### config.mk
export PLATFORM = asap7
export DESIGN_NAME = scariv_fpu_wb_arb_flat
export DESIGN_NICKNAME = d
export VERILOG_FILES = /design/src/rtl/scariv_fpu_wb_arb_if.sv /design/src/rtl/scariv_fpu_wb_arb.sv /design/src/flat_wrapper.sv
export SDC_FILE = /design/constraint.sdc
export NUM_CORES = 1
export LEC_CHECK = 0
export BUFFER_PORTS_ARGS = -buffer_cell BUFx2_ASAP7_75t_R
export CAP_MARGIN = 10
export CORE_MARGIN = 0.75
export CORE_UTILIZATION = 60
export CORNER = WC
export DETAILED_ROUTE_END_ITERATION = 7
export GPL_TIMING_DRIVEN = 0
export PLACE_DENSITY = 0.82
export SYNTH_ARGS = -nofsm -noshare
export SYNTH_HDL_FRONTEND = slang
export SYNTH_SLANG_ARGS = --single-unit
### constraint.sdc
# times in ps, capacitances in fF
create_clock -name i_clk -period 1040 [get_ports i_clk]
set_input_delay 260 -clock i_clk [delete_from_list [all_inputs] [get_ports i_clk]]
set_output_delay 260 -clock i_clk [all_outputs]
set_load 1 [all_outputs]
### src/rtl/scariv_fpu_wb_arb_if.sv
// Result/handshake bundle between the FPU pipe, the FP write-back arbiter and the FP register file.
interface scariv_fpu_wb_arb_if #(
    parameter int RNID_W   = 7,
    parameter int DATA_W   = 64,
    parameter int CMT_ID_W = 7
);
    logic                mv_valid;
    logic [RNID_W-1:0]   mv_rd;
    logic [DATA_W-1:0]   mv_data;
    logic [CMT_ID_W-1:0] mv_cmt_id;

    logic                fp_valid;
    logic                fp_ready;
    logic [RNID_W-1:0]   fp_rd;
    logic [DATA_W-1:0]   fp_data;
    logic [CMT_ID_W-1:0] fp_cmt_id;
    logic [4:0]          fp_fflags;

    logic                flush_valid;
    logic [CMT_ID_W-1:0] flush_cmt_id;

    logic                wb_valid;
    logic [RNID_W-1:0]   wb_rd;
    logic [DATA_W-1:0]   wb_data;
    logic                done_valid;
    logic [CMT_ID_W-1:0] done_cmt_id;
    logic [4:0]          done_fflags;

    modport slave (
        input  mv_valid, mv_rd, mv_data, mv_cmt_id,
        input  fp_valid, fp_rd, fp_data, fp_cmt_id, fp_fflags,
        output fp_ready,
        input  flush_valid, flush_cmt_id,
        output wb_valid, wb_rd, wb_data, done_valid, done_cmt_id, done_fflags
    );

    modport master (
        output mv_valid, mv_rd, mv_data, mv_cmt_id,
        output fp_valid, fp_rd, fp_data, fp_cmt_id, fp_fflags,
        input  fp_ready,
        output flush_valid, flush_cmt_id,
        input  wb_valid, wb_rd, wb_data, done_valid, done_cmt_id, done_fflags
    );
endinterface

### src/rtl/scariv_fpu_wb_arb.sv
// FP write-back arbiter: mv result beats FPnew, losing FPnew results wait in an in-order FIFO.
// Optional perf counters are enabled with the macro SCARIV_FPU_WB_PERF_EN.
module scariv_fpu_wb_arb #(
    parameter int RNID_W     = 7,
    parameter int DATA_W     = 64,
    parameter int CMT_ID_W   = 7,
    parameter int FIFO_DEPTH = 4
) (
    input  logic               i_clk,
    input  logic               i_reset,
`ifdef SCARIV_FPU_WB_PERF_EN
    output logic [31:0]        o_perf_fp_stall,
    output logic [31:0]        o_perf_conflict,
`endif
    scariv_fpu_wb_arb_if.slave bus
);
    localparam int IDX_W = $clog2(FIFO_DEPTH);
    localparam int PTR_W = IDX_W + 1;

    // x is younger than f when the wrapped distance lies in the lower half of the id space
    function automatic logic is_younger(input logic [CMT_ID_W-1:0] x, input logic [CMT_ID_W-1:0] f);
        logic [CMT_ID_W-1:0] diff;
        diff = x - f;
        return (diff != '0) && !diff[CMT_ID_W-1];
    endfunction

    logic [FIFO_DEPTH-1:0] ent_vld;
    logic [RNID_W-1:0]     ent_rd     [FIFO_DEPTH];
    logic [DATA_W-1:0]     ent_data   [FIFO_DEPTH];
    logic [CMT_ID_W-1:0]   ent_cmt_id [FIFO_DEPTH];
    logic [4:0]            ent_fflags [FIFO_DEPTH];

    logic [PTR_W-1:0] rd_ptr, wr_ptr, occupancy;
    logic [IDX_W-1:0] rd_idx, wr_idx;
    logic             fifo_empty, fp_ready;

    assign occupancy  = wr_ptr - rd_ptr;
    assign rd_idx     = rd_ptr[IDX_W-1:0];
    assign wr_idx     = wr_ptr[IDX_W-1:0];
    assign fifo_empty = (occupancy == '0);
    assign fp_ready   = (occupancy < PTR_W'(FIFO_DEPTH));
    assign bus.fp_ready = fp_ready;

    logic                mv_take, fp_take, head_live, pop, bypass, push;
    logic                sel_vld;
    logic [RNID_W-1:0]   sel_rd;
    logic [DATA_W-1:0]   sel_data;
    logic [CMT_ID_W-1:0] sel_cmt_id;
    logic [4:0]          sel_fflags;

    // Stage p0: flush filtering and source selection
    always_comb begin
        mv_take   = bus.mv_valid &&
                    !(bus.flush_valid && is_younger(bus.mv_cmt_id, bus.flush_cmt_id));
        fp_take   = bus.fp_valid && fp_ready &&
                    !(bus.flush_valid && is_younger(bus.fp_cmt_id, bus.flush_cmt_id));
        head_live = ent_vld[rd_idx] &&
                    !(bus.flush_valid && is_younger(ent_cmt_id[rd_idx], bus.flush_cmt_id));
        pop       = !mv_take && !fifo_empty;
        bypass    = !mv_take && fifo_empty && fp_take;
        push      = fp_take && !bypass;

        sel_vld    = 1'b0;
        sel_rd     = bus.mv_rd;
        sel_data   = bus.mv_data;
        sel_cmt_id = bus.mv_cmt_id;
        sel_fflags = 5'd0;
        if (mv_take) begin
            sel_vld = 1'b1;
        end else if (pop) begin
            sel_vld    = head_live;
            sel_rd     = ent_rd[rd_idx];
            sel_data   = ent_data[rd_idx];
            sel_cmt_id = ent_cmt_id[rd_idx];
            sel_fflags = ent_fflags[rd_idx];
        end else if (bypass) begin
            sel_vld    = 1'b1;
            sel_rd     = bus.fp_rd;
            sel_data   = bus.fp_data;
            sel_cmt_id = bus.fp_cmt_id;
            sel_fflags = bus.fp_fflags;
        end
    end

    always_ff @(posedge i_clk or posedge i_reset) begin
        if (i_reset) begin
            rd_ptr  <= '0;
            wr_ptr  <= '0;
            ent_vld <= '0;
        end else begin
            // flushed entries stay in place and are skipped when they reach the head
            for (int i = 0; i < FIFO_DEPTH; i++) begin
                if (bus.flush_valid && is_younger(ent_cmt_id[i], bus.flush_cmt_id)) begin
                    ent_vld[i] <= 1'b0;
                end
            end
            if (pop) begin
                ent_vld[rd_idx] <= 1'b0;
                rd_ptr          <= rd_ptr + PTR_W'(1);
            end
            if (push) begin
                ent_vld[wr_idx] <= 1'b1;
                wr_ptr          <= wr_ptr + PTR_W'(1);
            end
        end
    end

    always_ff @(posedge i_clk) begin
        if (push) begin
            ent_rd[wr_idx]     <= bus.fp_rd;
            ent_data[wr_idx]   <= bus.fp_data;
            ent_cmt_id[wr_idx] <= bus.fp_cmt_id;
            ent_fflags[wr_idx] <= bus.fp_fflags;
        end
    end

    // Stage p1: registered write-back / done report
    logic                wb_vld_p1;
    logic [RNID_W-1:0]   wb_rd_p1;
    logic [DATA_W-1:0]   wb_data_p1;
    logic [CMT_ID_W-1:0] done_cmt_id_p1;
    logic [4:0]          done_fflags_p1;

    always_ff @(posedge i_clk or posedge i_reset) begin
        if (i_reset) begin
            wb_vld_p1      <= 1'b0;
            wb_rd_p1       <= '0;
            wb_data_p1     <= '0;
            done_cmt_id_p1 <= '0;
            done_fflags_p1 <= '0;
        end else begin
            wb_vld_p1 <= sel_vld;
            if (sel_vld) begin
                wb_rd_p1       <= sel_rd;
                wb_data_p1     <= sel_data;
                done_cmt_id_p1 <= sel_cmt_id;
                done_fflags_p1 <= sel_fflags;
            end
        end
    end

    assign bus.wb_valid    = wb_vld_p1;
    assign bus.wb_rd       = wb_rd_p1;
    assign bus.wb_data     = wb_data_p1;
    assign bus.done_valid  = wb_vld_p1;
    assign bus.done_cmt_id = done_cmt_id_p1;
    assign bus.done_fflags = done_fflags_p1;

`ifdef SCARIV_FPU_WB_PERF_EN
    function automatic logic [31:0] sat_inc(input logic [31:0] v);
        return (v == '1) ? v : v + 32'd1;
    endfunction

    always_ff @(posedge i_clk or posedge i_reset) begin
        if (i_reset) begin
            o_perf_fp_stall <= '0;
            o_perf_conflict <= '0;
        end else begin
            if (bus.fp_valid && !fp_ready) begin
                o_perf_fp_stall <= sat_inc(o_perf_fp_stall);
            end
            if (bus.mv_valid && (!fifo_empty || bus.fp_valid)) begin
                o_perf_conflict <= sat_inc(o_perf_conflict);
            end
        end
    end
`endif

    a_fp_ready_proto: assert property (@(posedge i_clk) disable iff (i_reset)
        bus.fp_valid |-> fp_ready);

endmodule

### src/flat_wrapper.sv
// flat-port wrapper written by rule: the top's interface ports become plain ports
module scariv_fpu_wb_arb_flat 
#(
    parameter int RNID_W     = 7,
    parameter int DATA_W     = 64,
    parameter int CMT_ID_W   = 7,
    parameter int FIFO_DEPTH = 4
)
  (i_clk, i_reset, bus_mv_valid, bus_mv_rd, bus_mv_data, bus_mv_cmt_id, bus_fp_valid, bus_fp_rd, bus_fp_data, bus_fp_cmt_id, bus_fp_fflags, bus_fp_ready, bus_flush_valid, bus_flush_cmt_id, bus_wb_valid, bus_wb_rd, bus_wb_data, bus_done_valid, bus_done_cmt_id, bus_done_fflags);
  scariv_fpu_wb_arb_if #(.RNID_W(RNID_W), .DATA_W(DATA_W), .CMT_ID_W(CMT_ID_W)) bus_i ();
  input  logic i_clk;
  input  logic i_reset;
  input wire logic [$bits(bus_i.mv_valid)-1:0] bus_mv_valid;
  input wire logic [$bits(bus_i.mv_rd)-1:0] bus_mv_rd;
  input wire logic [$bits(bus_i.mv_data)-1:0] bus_mv_data;
  input wire logic [$bits(bus_i.mv_cmt_id)-1:0] bus_mv_cmt_id;
  input wire logic [$bits(bus_i.fp_valid)-1:0] bus_fp_valid;
  input wire logic [$bits(bus_i.fp_rd)-1:0] bus_fp_rd;
  input wire logic [$bits(bus_i.fp_data)-1:0] bus_fp_data;
  input wire logic [$bits(bus_i.fp_cmt_id)-1:0] bus_fp_cmt_id;
  input wire logic [$bits(bus_i.fp_fflags)-1:0] bus_fp_fflags;
  output wire logic [$bits(bus_i.fp_ready)-1:0] bus_fp_ready;
  input wire logic [$bits(bus_i.flush_valid)-1:0] bus_flush_valid;
  input wire logic [$bits(bus_i.flush_cmt_id)-1:0] bus_flush_cmt_id;
  output wire logic [$bits(bus_i.wb_valid)-1:0] bus_wb_valid;
  output wire logic [$bits(bus_i.wb_rd)-1:0] bus_wb_rd;
  output wire logic [$bits(bus_i.wb_data)-1:0] bus_wb_data;
  output wire logic [$bits(bus_i.done_valid)-1:0] bus_done_valid;
  output wire logic [$bits(bus_i.done_cmt_id)-1:0] bus_done_cmt_id;
  output wire logic [$bits(bus_i.done_fflags)-1:0] bus_done_fflags;
  assign bus_i.mv_valid = bus_mv_valid;
  assign bus_i.mv_rd = bus_mv_rd;
  assign bus_i.mv_data = bus_mv_data;
  assign bus_i.mv_cmt_id = bus_mv_cmt_id;
  assign bus_i.fp_valid = bus_fp_valid;
  assign bus_i.fp_rd = bus_fp_rd;
  assign bus_i.fp_data = bus_fp_data;
  assign bus_i.fp_cmt_id = bus_fp_cmt_id;
  assign bus_i.fp_fflags = bus_fp_fflags;
  assign bus_fp_ready = bus_i.fp_ready;
  assign bus_i.flush_valid = bus_flush_valid;
  assign bus_i.flush_cmt_id = bus_flush_cmt_id;
  assign bus_wb_valid = bus_i.wb_valid;
  assign bus_wb_rd = bus_i.wb_rd;
  assign bus_wb_data = bus_i.wb_data;
  assign bus_done_valid = bus_i.done_valid;
  assign bus_done_cmt_id = bus_i.done_cmt_id;
  assign bus_done_fflags = bus_i.done_fflags;
  scariv_fpu_wb_arb #(.RNID_W(RNID_W), .DATA_W(DATA_W), .CMT_ID_W(CMT_ID_W), .FIFO_DEPTH(FIFO_DEPTH)) u_core (.i_clk(i_clk), .i_reset(i_reset), .bus(bus_i));
endmodule
# After elaboration in Yosys (flattened, before gate mapping)
# Memory sizes are Yosys's and may differ from the RTL's.
# Index checks and enable logic that the tools add are counted.
# totals
regBits	94
mem_bits_ro	0
input_bits	173
mem_count	4
elab_cells	104
latch_bits	0
mem_bits_rw	332
# memory_table
memory	words	word_bits	read_ports	rd_ports_with_merged_regs	wr	line	text
u_core.ent_data	4	64	1	0	1	scariv_fpu_wb_arb.sv:29	logic [DATA_W-1:0] ent_data [FIFO_DEPTH];
u_core.ent_cmt_id	4	7	5	0	1	scariv_fpu_wb_arb.sv:30	logic [CMT_ID_W-1:0] ent_cmt_id [FIFO_DEPTH];
u_core.ent_rd	4	7	1	0	1	scariv_fpu_wb_arb.sv:28	logic [RNID_W-1:0] ent_rd [FIFO_DEPTH];
u_core.ent_fflags	4	5	1	0	1	scariv_fpu_wb_arb.sv:31	logic [4:0] ent_fflags [FIFO_DEPTH];
# classes
n_bitwise	3
n_reduce_logical	45
shifts	0
n_lt_le_gt_ge	5
n_addsub	10
eq_ne	0
n_mux	29
div_mod_pow	0
mul	0
# ops
operator	count
64-bit 2-to-1 mux	3
7-bit nonzero test	7
7-bit subtractor	7
7-bit 2-to-1 mux	6
1-bit logical AND	24
5-bit 2-to-1 mux	3
1-bit logical NOT	13
1-bit 2-to-1 mux	12
4-bit 2-to-1 mux	2
3-bit by 1-bit adder with 3-bit output (second input constant)	2
2-bit by 3-bit < comparator with 1-bit output (second input constant)	2
4-bit AND	1
1-bit demux with 2-bit select	2
2-bit by 1-bit >= comparator with 1-bit output (second input constant)	2
4-bit inverter	1
4-bit bitwise OR	1
3-bit logical NOT	1
3-bit < comparator (second input constant)	1
3-bit subtractor	1
1-bit binary-select mux with 2-bit select	1

# Longest topological paths before layout
# Gate-level depths: netlist (run 1).
# logic_depth
word_depth	13
mapped_depth	15
depth_no_buf	9

# Worst setup path after synthesis (run 1)
# No wires, ideal clock.
# synth_timing
kind	input port to flip-flop
startpoint	input bus_flush_cmt_id[4]
endpoint	memory u_core.ent_data[1][29]
arrival_ps	817.1
path_slack_ps	194.6
n_path_buf	4
cell_stages	12
setup_ps	28.3
cell_sequence	BUFx3 -> XNOR2x2 -> OA211x2 -> OR3x1 -> AND5x1 -> OR4x1 -> OR5x1 -> BUFx2 -> BUFx3 -> BUFx3 -> NAND2x1 -> OA21x2
# synth_between
elab_chain_cells	13
elab_cells_between_ends	21
# synth_lines
item	line	text
start: declaration	flat_wrapper.sv:24	input wire logic [$bits(bus_i.flush_cmt_id)-1:0] bus_flush_cmt_id;
7-bit subtractor	scariv_fpu_wb_arb.sv:23	diff = x - f;
7-bit nonzero test / 1-bit logical NOT (equally long branches)	scariv_fpu_wb_arb.sv:24	return (diff != '0) && !diff[CMT_ID_W-1];
1-bit logical AND	scariv_fpu_wb_arb.sv:24	
1-bit logical AND	scariv_fpu_wb_arb.sv:54	!(bus.flush_valid && is_younger(bus.mv_cmt_id, bus.flush_cmt_id));
1-bit logical NOT	scariv_fpu_wb_arb.sv:54	
1-bit logical AND	scariv_fpu_wb_arb.sv:53	mv_take = bus.mv_valid &&
1-bit logical NOT	scariv_fpu_wb_arb.sv:60	bypass = !mv_take && fifo_empty && fp_take;
1-bit logical AND (2 in series)	scariv_fpu_wb_arb.sv:60	
1-bit logical NOT	scariv_fpu_wb_arb.sv:61	push = fp_take && !bypass;
1-bit logical AND (*)	scariv_fpu_wb_arb.sv:61	
1-bit 2-to-1 mux (*)	scariv_fpu_wb_arb.sv:109	if (push) begin
1-bit 2-to-1 mux (not written as such) (*)	scariv_fpu_wb_arb.sv:111	ent_data[wr_idx] <= bus.fp_data;
end: declaration	scariv_fpu_wb_arb.sv:29	
# Mark *: on every way between the ends. The rest lies on a longest branch, timed or not.

# Worst setup path after layout (run 1)
# layout_timing
startpoint	input bus_fp_cmt_id[5]
endpoint	register u_core.wb_data_p1[6] (netlist: u_core.bus.wb_data[6])
# layout_between
elab_chain_cells	10
elab_cells_between_ends	14
# layout_lines
item	line	text
start: declaration	flat_wrapper.sv:20	input wire logic [$bits(bus_i.fp_cmt_id)-1:0] bus_fp_cmt_id;
7-bit subtractor (*)	scariv_fpu_wb_arb.sv:23	
7-bit nonzero test / 1-bit logical NOT (equally long branches)	scariv_fpu_wb_arb.sv:24	
1-bit logical AND (*)	scariv_fpu_wb_arb.sv:24	
1-bit logical AND (*)	scariv_fpu_wb_arb.sv:56	!(bus.flush_valid && is_younger(bus.fp_cmt_id, bus.flush_cmt_id));
1-bit logical NOT (*)	scariv_fpu_wb_arb.sv:56	
1-bit logical AND (*)	scariv_fpu_wb_arb.sv:55	fp_take = bus.fp_valid && fp_ready &&
1-bit logical AND (*)	scariv_fpu_wb_arb.sv:60	
64-bit 2-to-1 mux / 1-bit 2-to-1 mux (equally long branches)	scariv_fpu_wb_arb.sv:76	end else if (bypass) begin
64-bit 2-to-1 mux / 1-bit 2-to-1 mux (equally long branches)	scariv_fpu_wb_arb.sv:70	end else if (pop) begin
64-bit 2-to-1 mux / 1-bit 2-to-1 mux (equally long branches)	scariv_fpu_wb_arb.sv:68	if (mv_take) begin
end signal: assignment	scariv_fpu_wb_arb.sv:135	wb_data_p1 <= sel_data;
end: declaration	scariv_fpu_wb_arb.sv:120	logic [DATA_W-1:0] wb_data_p1;
# Marked as above.
# A chain may end at the register's enable or synchronous reset.

==> qor.csv, run 1 <==
metric;value;unit
final_util;67.4;%
clk_latency;143;ps
drive_gt1_share;42.5;%
gp_congestion;0.603;
syn_to_final_growth;11.2;%
relSlewSlack;38.4;%
status;complete, no violations;
required;1139;ps
ys_seq_area_share;38.3;%
hold_class;register to register;
viasPerCell;8.07;
synthSimpleGateAreaFrac;22.4;%
yosysWarnings;1;
cts_tree;done;
p_leak;4170;nW
holdPathEnd;u_core.ent_fflags[1][2]$_DFFE_PP_;
syn_inst;2610;
ir_worst_vdd;2140;uV
start_util;60.6;%
cts_max_path_buffers;3;
endpoint_kind;register;
wl_m3;4.22;mm
grt_pass1_wl;12.7;mm
cts_htree_levels;1;
overflow;0;
first_global_vias;23500;
setup_violations;0;
finalClockSkew;20.0;ps
hold_buffers;0;
synth-adder-area-share;0.380;%
grtUsageTotal;15.4;%
reg2reg_from;u_core.rd_ptr[0]$_DFFE_PP0P_;
first_iter_violations;562;
min_period_over_period;78.6;%
clk_pin_slew_worst_paths;24;ps
ant_nets;0;
power;0.00246;W
synth-seq-cells;426;
hold_depth;2;
row_count;88;
antenna_cells;0;
synth-compound-area-share;28.6;%
r2r_cells;14;
cts_setup_buffers;0;
dieArea;650;um^2
synthDistinctLibCells;41;
reg2reg_to;u_core.bus.wb_data[37]$_DFFE_PP0P_;
arrival;916;ps
hold_start;u_core.ent_fflags[1][2]$_DFFE_PP_;
n_fill_cell;2911;
netlist_area;345;um^2
drc_errors;0;
fin_cells;3177;
dp.cells;3133;
routed-wl-m4;1.04;mm
setup_tns;0;ps
tightest_slew;197;ps
max_freq;1220;MHz
root_buffer;BUFx8;
drt_first_pass_iters;4;
start_kind;primary input;
place_hpwl;6.29;mm
grt_max_degree;36;
clkSinkCount;426;
cts_resized;0;
nets;3156;
multiInputGateArea;182;um^2
port_buffers;251;
vias;25700;
holdWs;96.6;ps
syn_avg_cell_area;0.132;um^2
synthFlopType;DFFHQNx1;
synthArstFlopShare;22.1;%
path_class;primary input to register;
regArea;132;um^2
synth_comb_area_leader;compound AO/OA/AOI/OAI gates;
numCtsBuffers;24;
design.core.area;570;um^2
wl_per_cell;2.67;um
synth_xor_area_share;1.30;%
r2r_setup_slack;243;ps
critPathMaxFanout;10;
die_x;25.5;um
drv_slew;0;
die-height;25.5;um
ios;259;
hold_viol_final;0;
post-route-min-period;817;ps
drv_cap;0;
routed_wl;8.48;mm
rsz0062_at_grt;false;
wl_m2;2.92;mm
power_density;6400;nW/um^2
-- critical path, cell delays in order --
cell	delay (ps)
BUFx2	39
XNOR2x2	61
OA211x2	59
AND5x1	40
INVx1	15
AND5x1	69
OR3x1	42
NOR2x1	76
BUFx2	94
BUFx4	80
NOR3x1	31
AO31x2	41
-- cells by family (layout without fill, tap and decap cells) --
family / Yosys count / after routing
AO/OA/AOI/OAI: 835 / 835
XOR/XNOR: 28 / 28
adder cells (fa/ha/maj): 10 / 10
buffers and inverters: 501 / 799
flip-flops: 426 / 426
other: 1 / 94
AND/OR/NAND/NOR: 809 / 809
-- stage by stage --
stage               area (um^2)  worst slack (ps)
detailed placement          374              95.5
global route                384               214
floorplan                   349               195
global placement            373              96.5
finish                      384               223
CTS                         384               230
-- report_power, final --
group | switching (W) | internal [W] | total, W
clock network | 0.000135 | 0.000156 | 0.000290
logic | 0.000630 | 0.000717 | 0.00135
registers | 0.000115 | 0.000702 | 0.000818
-- final cells by class --
| cell class | instances | area share [%] |
|---|---|---|
| repair buffers | 254 | 5.01 |
| flip-flops and latches | 426 | 34.5 |
| inverters | 272 | 3.13 |
| multi-input cells | 1682 | 47.4 |
| tie cells | 94 | 1.07 |
| clock buffers | 38 | 2.54 |
| clock inverters | 6 | 0.140 |
| well taps | 176 | 1.34 |
| plain buffers | 229 | 4.94 |
-- per-layer routing --
| metal | GRT usage (%) | part of all wire (%) | vias up |
|---|---|---|---|
| M1 | - | - | 9457 |
| M2 | 35.2 | 34 | 14100 |
| M3 | 32.9 | 50 | 1841 |
| M4 | 3.49 | 12 | 262 |
| M5 | 3.28 | 3.5 | 2 |
| M6 | 0 | 0 | 2 |
| M7 | 0 | 0.012 | - |
-- synth_stat cells (4+ instances only) --
cell type | number | area share (%)
AO21x1 | 266 | 6.7
OR5x1 | 7 | 0.24
AO211x2 | 5 | 0.34
OR3x1 | 89 | 2.3
OR2x2 | 7 | 0.18
BUFx3 | 42 | 1.1
BUFx12f | 7 | 0.53
NOR3x1 | 86 | 4.0
XNOR2x2 | 15 | 0.70
OA211x2 | 170 | 5.7
DFFASRHQNx1 | 94 | 10
DFFHQNx1 | 332 | 28
NAND2x1 | 343 | 8.7
AO221x1 | 11 | 0.46
AND3x1 | 7 | 0.18
AND2x2 | 247 | 6.3
BUFx6f | 4 | 0.17
AO32x1 | 8 | 0.27
AO22x1 | 82 | 3.1
INVx1 | 267 | 3.4
BUFx2 | 174 | 3.7
AOI21x1 | 9 | 0.30
OA21x2 | 189 | 5.6
MAJx2 | 10 | 0.38
INVx2 | 5 | 0.084
OAI21x1 | 6 | 0.20
NOR2x1 | 15 | 0.38
AO31x2 | 78 | 5.3
XOR2x2 | 13 | 0.60
-- how the worst max path moves through the flow --
stage | cells past startpoint | endpoint | startpoint | slack (ps)
2_1_floorplan | 12 | u_core.ent_data[1][29]$_DFFE_PP_ | bus_flush_cmt_id[4] | 195
3_3_place_gp | 12 | u_core.bus.wb_data[5]$_DFFE_PP0P_ | bus_fp_cmt_id[5] | 96
3_5_place_dp | 12 | u_core.bus.wb_data[11]$_DFFE_PP0P_ | bus_fp_cmt_id[5] | 95
4_1_cts | 12 | u_core.bus.wb_data[6]$_DFFE_PP0P_ | bus_fp_cmt_id[5] | 230
5_1_grt | 12 | u_core.bus.wb_data[6]$_DFFE_PP0P_ | bus_fp_cmt_id[5] | 214
6_report | 12 | u_core.bus.wb_data[6]$_DFFE_PP0P_ | bus_fp_cmt_id[5] | 223
-- sequential cells by signal (all words and copies together), names as in the netlist --
name                    flops
u_core.rd_ptr               3
u_core.bus.done_cmt_id      7
u_core.ent_fflags          20
u_core.bus.done_fflags      5
u_core.ent_data           256
u_core.ent_rd              28
u_core.bus.wb_rd            7
u_core.wr_ptr               3
u_core.ent_cmt_id          28
u_core.bus.wb_data         64
u_core.ent_vld              4
u_core.bus.done_valid       1
-- placed cells by master (no fill, tap or decap), types with 15 or more instances in the layout --
cell type and count:
OA21x2 189, AO21x1 266, AND2x2 247, TIEHIx1 94, OR3x1 89, AO31x2 78, BUFx2 430, NOR3x1 86
BUFx3 42, OA211x2 170, BUFx16f 25, DFFASRHQNx1 94, INVx1 266, XNOR2x2 15, NOR2x1 15, DFFHQNx1 332
NAND2x1 343, AO22x1 82
Power figures use the tool's default switching activity.
==> run 2, diff against run 1 <==
--- a/config.mk
+++ b/config.mk
@@ -5,14 +5,15 @@
 export SDC_FILE = /design/constraint.sdc
 export NUM_CORES = 1
 export LEC_CHECK = 0
+export ABC_AREA = 1
 export BUFFER_PORTS_ARGS = -buffer_cell BUFx2_ASAP7_75t_R
 export CAP_MARGIN = 10
 export CORE_MARGIN = 0.75
-export CORE_UTILIZATION = 60
+export CORE_UTILIZATION = 55
 export CORNER = WC
 export DETAILED_ROUTE_END_ITERATION = 7
 export GPL_TIMING_DRIVEN = 0
-export PLACE_DENSITY = 0.82
+export PLACE_DENSITY = 0.79
 export SYNTH_ARGS = -nofsm -noshare
 export SYNTH_HDL_FRONTEND = slang
 export SYNTH_SLANG_ARGS = --single-unit
==> constraint.sdc (replaced) <==
# times in ps, capacitances in fF
create_clock -name i_clk -period 655 [get_ports i_clk]
set_input_delay 163.75 -clock i_clk [delete_from_list [all_inputs] [get_ports i_clk]]
set_output_delay 163.75 -clock i_clk [all_outputs]
set_load 1 [all_outputs]
==> run 2 against run 1 <==
  * Worst setup slack got worse by 210 ps
  * Clock skew fell by 4.0 ps
  * Clock power rose by 64%
  * First-iteration DRC count fell by 35%
  * Synthesized cell count rose by 8.2%
  * Clock-buffer cell count did not move
  * Critical path depth rose by 4
  * Non-clock buffer count fell by 22
  * Sequential power rose by 43%
  * Critical path type is now register to register
  * Largest cell class unchanged
==> qor.csv, run 2 <==
metric;value;unit
cts_max_path_buffers;3;
drv_cap;0;
clk_pin_slew_worst_paths;29;ps
layout_commonest_cell;INVx1;
arrival;744;ps
first_iter_violations;367;
grt_pass1_wl;13.3;mm
drc_errors;0;
port_buffers;253;
routed_wl;8.81;mm
place_hpwl;6.53;mm
yosysMostFrequentCell;INVx1;
crit_slowest_cell;DFFASRHQNx1;
gp_congestion;0.594;
dieArea;723;um^2
synthDistinctLibCells;31;
ios;259;
p_leak;4300;nW
path_buf_inv;6;
synth_top_area_share;27.3;%
path_common_cell;OAI21x1;
vias;25900;
n_fill_cell;3246;
nets;3388;
clkSinkCount;426;
cts_htree_levels;1;
reg2reg_from;u_core.rd_ptr[0]$_DFFE_PP0P_;
status;complete, no violations;
first_global_vias;24300;
root_buffer;BUFx8;
syn_avg_cell_area;0.126;um^2
critPathMaxFanout;10;
antenna_cells;0;
worstSetupStartpoint;u_core.rd_ptr[0]$_DFFE_PP0P_;
ys_seq_area_share;37.3;%
relSlewSlack;58.2;%
top_layer;M6;
finalClockSkew;15.9;ps
regMostFlops;u_core.ent_data;
yosys.area.top_type;DFFHQNx1;
synthTopCellsByArea;DFFHQNx1, OAI21x1, DFFASRHQNx1;
wl_per_cell;2.54;um
row_count;93;
grtUsageTotal;14.4;%
hold_viol_final;0;
netlist_area;355;um^2
viasPerCell;7.46;
syn_inst;2825;
internal_power;0.00209;W
drive_gt1_share;20.0;%
p_clk_share;13.2;%
die_x;26.9;um
design.core.area;637;um^2
power.switching;0.00150;W
synth-seq-cells;426;
hold_buffers;0;
power_density;9000;nW/um^2
max_freq;1560;MHz
wl_m3;4.46;mm
setup_tns;0;ps
multiInputGateArea;178;um^2
routed-wl-m4;970;um
p_comb_share;54.2;%
hold_class;primary input to async pin;
path_class;register to register;
drt_first_pass_iters;4;
setup_violations;0;
largest_register_ffs;256;
overflow;0;
cpLargestDelayFamily;buffers and inverters;
cts_tree;done;
yosysWarnings;1;
syn_to_final_growth;12.5;%
numCtsBuffers;25;
pwr-share-seq;32.5;%
slowest_delay;93;ps
ant_nets;0;
cp_cell_sequence;BUFx6f > INVx3 > BUFx12f > NOR2x1 > OAI21x1 > AOI21x1 > INVx2 > NAND2x1 > AOI21x1 > OAI21x1 > OAI21x1 > OAI21x1 > AND2x4 > BUFx10 > BUFx6f > OAI21x1;
start_kind;register;
ir_worst_vdd;3220;uV
min_period_over_period;98.0;%
synthArstFlopShare;22.1;%
clk_latency;140;ps
power;0.00359;W
regArea;132;um^2
ys_top_cells_by_count;INVx1, OAI21x1, NAND2x1;
grt_max_degree;36;
start_util;55.6;%
final_cell_mix;INVx1, OAI21x1, NAND2x1;
power.share.switching;41.7;%
tightest_slew;134;ps
required;757;ps
synthFlopType;DFFHQNx1;
die-height;26.9;um
wl_m2;3.12;mm
endpoint_kind;register;
post-route-min-period;642;ps
drv_slew;0;
run 2: cell count changes after synthesis, moves of 93 or more:
cell | before | now
OA211x2 | 170 | 5
NAND3x1 | 0 | 93
INVx1 | 267 | 621
OA21x2 | 189 | 78
AND2x2 | 247 | 14
AOI21x1 | 9 | 187
OAI21x1 | 6 | 538
AO21x1 | 266 | 19
run 2: cell families (layout without fill, tap and decap cells):
kind of cell | after synthesis | after routing | share of synthesized area, %
AO/OA/AOI/OAI | 999 | 999 | 33.1
XOR/XNOR | 24 | 24 | 1.09
buffers and inverters | 818 | 1133 | 12.6
flip-flops | 426 | 426 | 37.3
other | 1 | 94 | 0.0123
AND/OR/NAND/NOR | 557 | 557 | 15.9
run 2: worst register-to-register path, stage delays in order (launching register included):
cell and delay [ps]:
DFFASRHQNx1 93, BUFx6f 40, INVx3 25, BUFx12f 37, NOR2x1 21, OAI21x1 39
AOI21x1 36, INVx2 24, NAND2x1 18, AOI21x1 24, OAI21x1 19, OAI21x1 23
OAI21x1 36, AND2x4 47, BUFx10 46, BUFx6f 49, OAI21x1 29
run 2: path summary, 6_finish.rpt:
kind	slack, ps	cells after the start	to
worst max-delay path	13	16	u_core.bus.wb_data[57]$_DFFE_PP0P_
worst min-delay path	50	2	u_core.bus.wb_data[18]$_DFFE_PP0P_
worst max register to register	13	16	u_core.bus.wb_data[57]$_DFFE_PP0P_
worst min register to register	83	1	u_core.ent_vld[2]$_DFF_PP0_
max in group asynchronous	473	3	u_core.bus.wb_data[59]$_DFFE_PP0P_
min in group i_clk	60	3	u_core.bus.done_fflags[3]$_DFFE_PP0P_
run 2: area by class of cell:
| cell class | count | area share (%) |
|---|---|---|
| Multi-Input combinational cell | 1580 | 44.5 |
| Clock inverter | 7 | 0.161 |
| Buffer | 191 | 4.77 |
| Tap cell | 233 | 1.70 |
| Sequential cell | 426 | 33.2 |
| Inverter | 627 | 6.92 |
| Timing Repair Buffer | 270 | 5.12 |
| Tie cell | 94 | 1.03 |
| Clock buffer | 38 | 2.54 |
run 2: power by group through the flow:
| stage | Clock, W | Combinational, W | Sequential [W] |
|---|---|---|---|
| detailed placement | 0 | 0.00189 | 0.00119 |
| global route | 0.000492 | 0.00203 | 0.00118 |
| global placement | 0 | 0.00185 | 0.00118 |
| finish | 0.000475 | 0.00195 | 0.00117 |
| floorplan | 0 | 0.00156 | 0.00118 |
| CTS | 0.000474 | 0.00191 | 0.00117 |
run 2: timing repair:
item                       in CTS  in global routing
setup buffers                   2                 12
setup endpoints to repair     274                110
cloned                          0                  1
resized for setup              30                 33
pin swaps                       2                  9
run 2: layer usage:
layer,up-vias,GRT usage [%]
M1,9650,-
M2,14200,33.7
M3,1735,31.0
M4,267,2.40
M5,2,2.69
M6,0,0
M7,-,0
run 2: through the flow:
stage	utilization, %	setup slack, ps	hold WS, ps	instances	area [um^2]
global placement	60.2	-158	81.4	3404	384
global route	62.6	-3.39	45.6	3466	399
finish	62.6	12.9	49.6	3466	399
floorplan	-	1.45	78.4	2918	359
CTS	62.2	2.59	51.8	3453	396
detailed placement	60.4	-140	82.7	3406	385
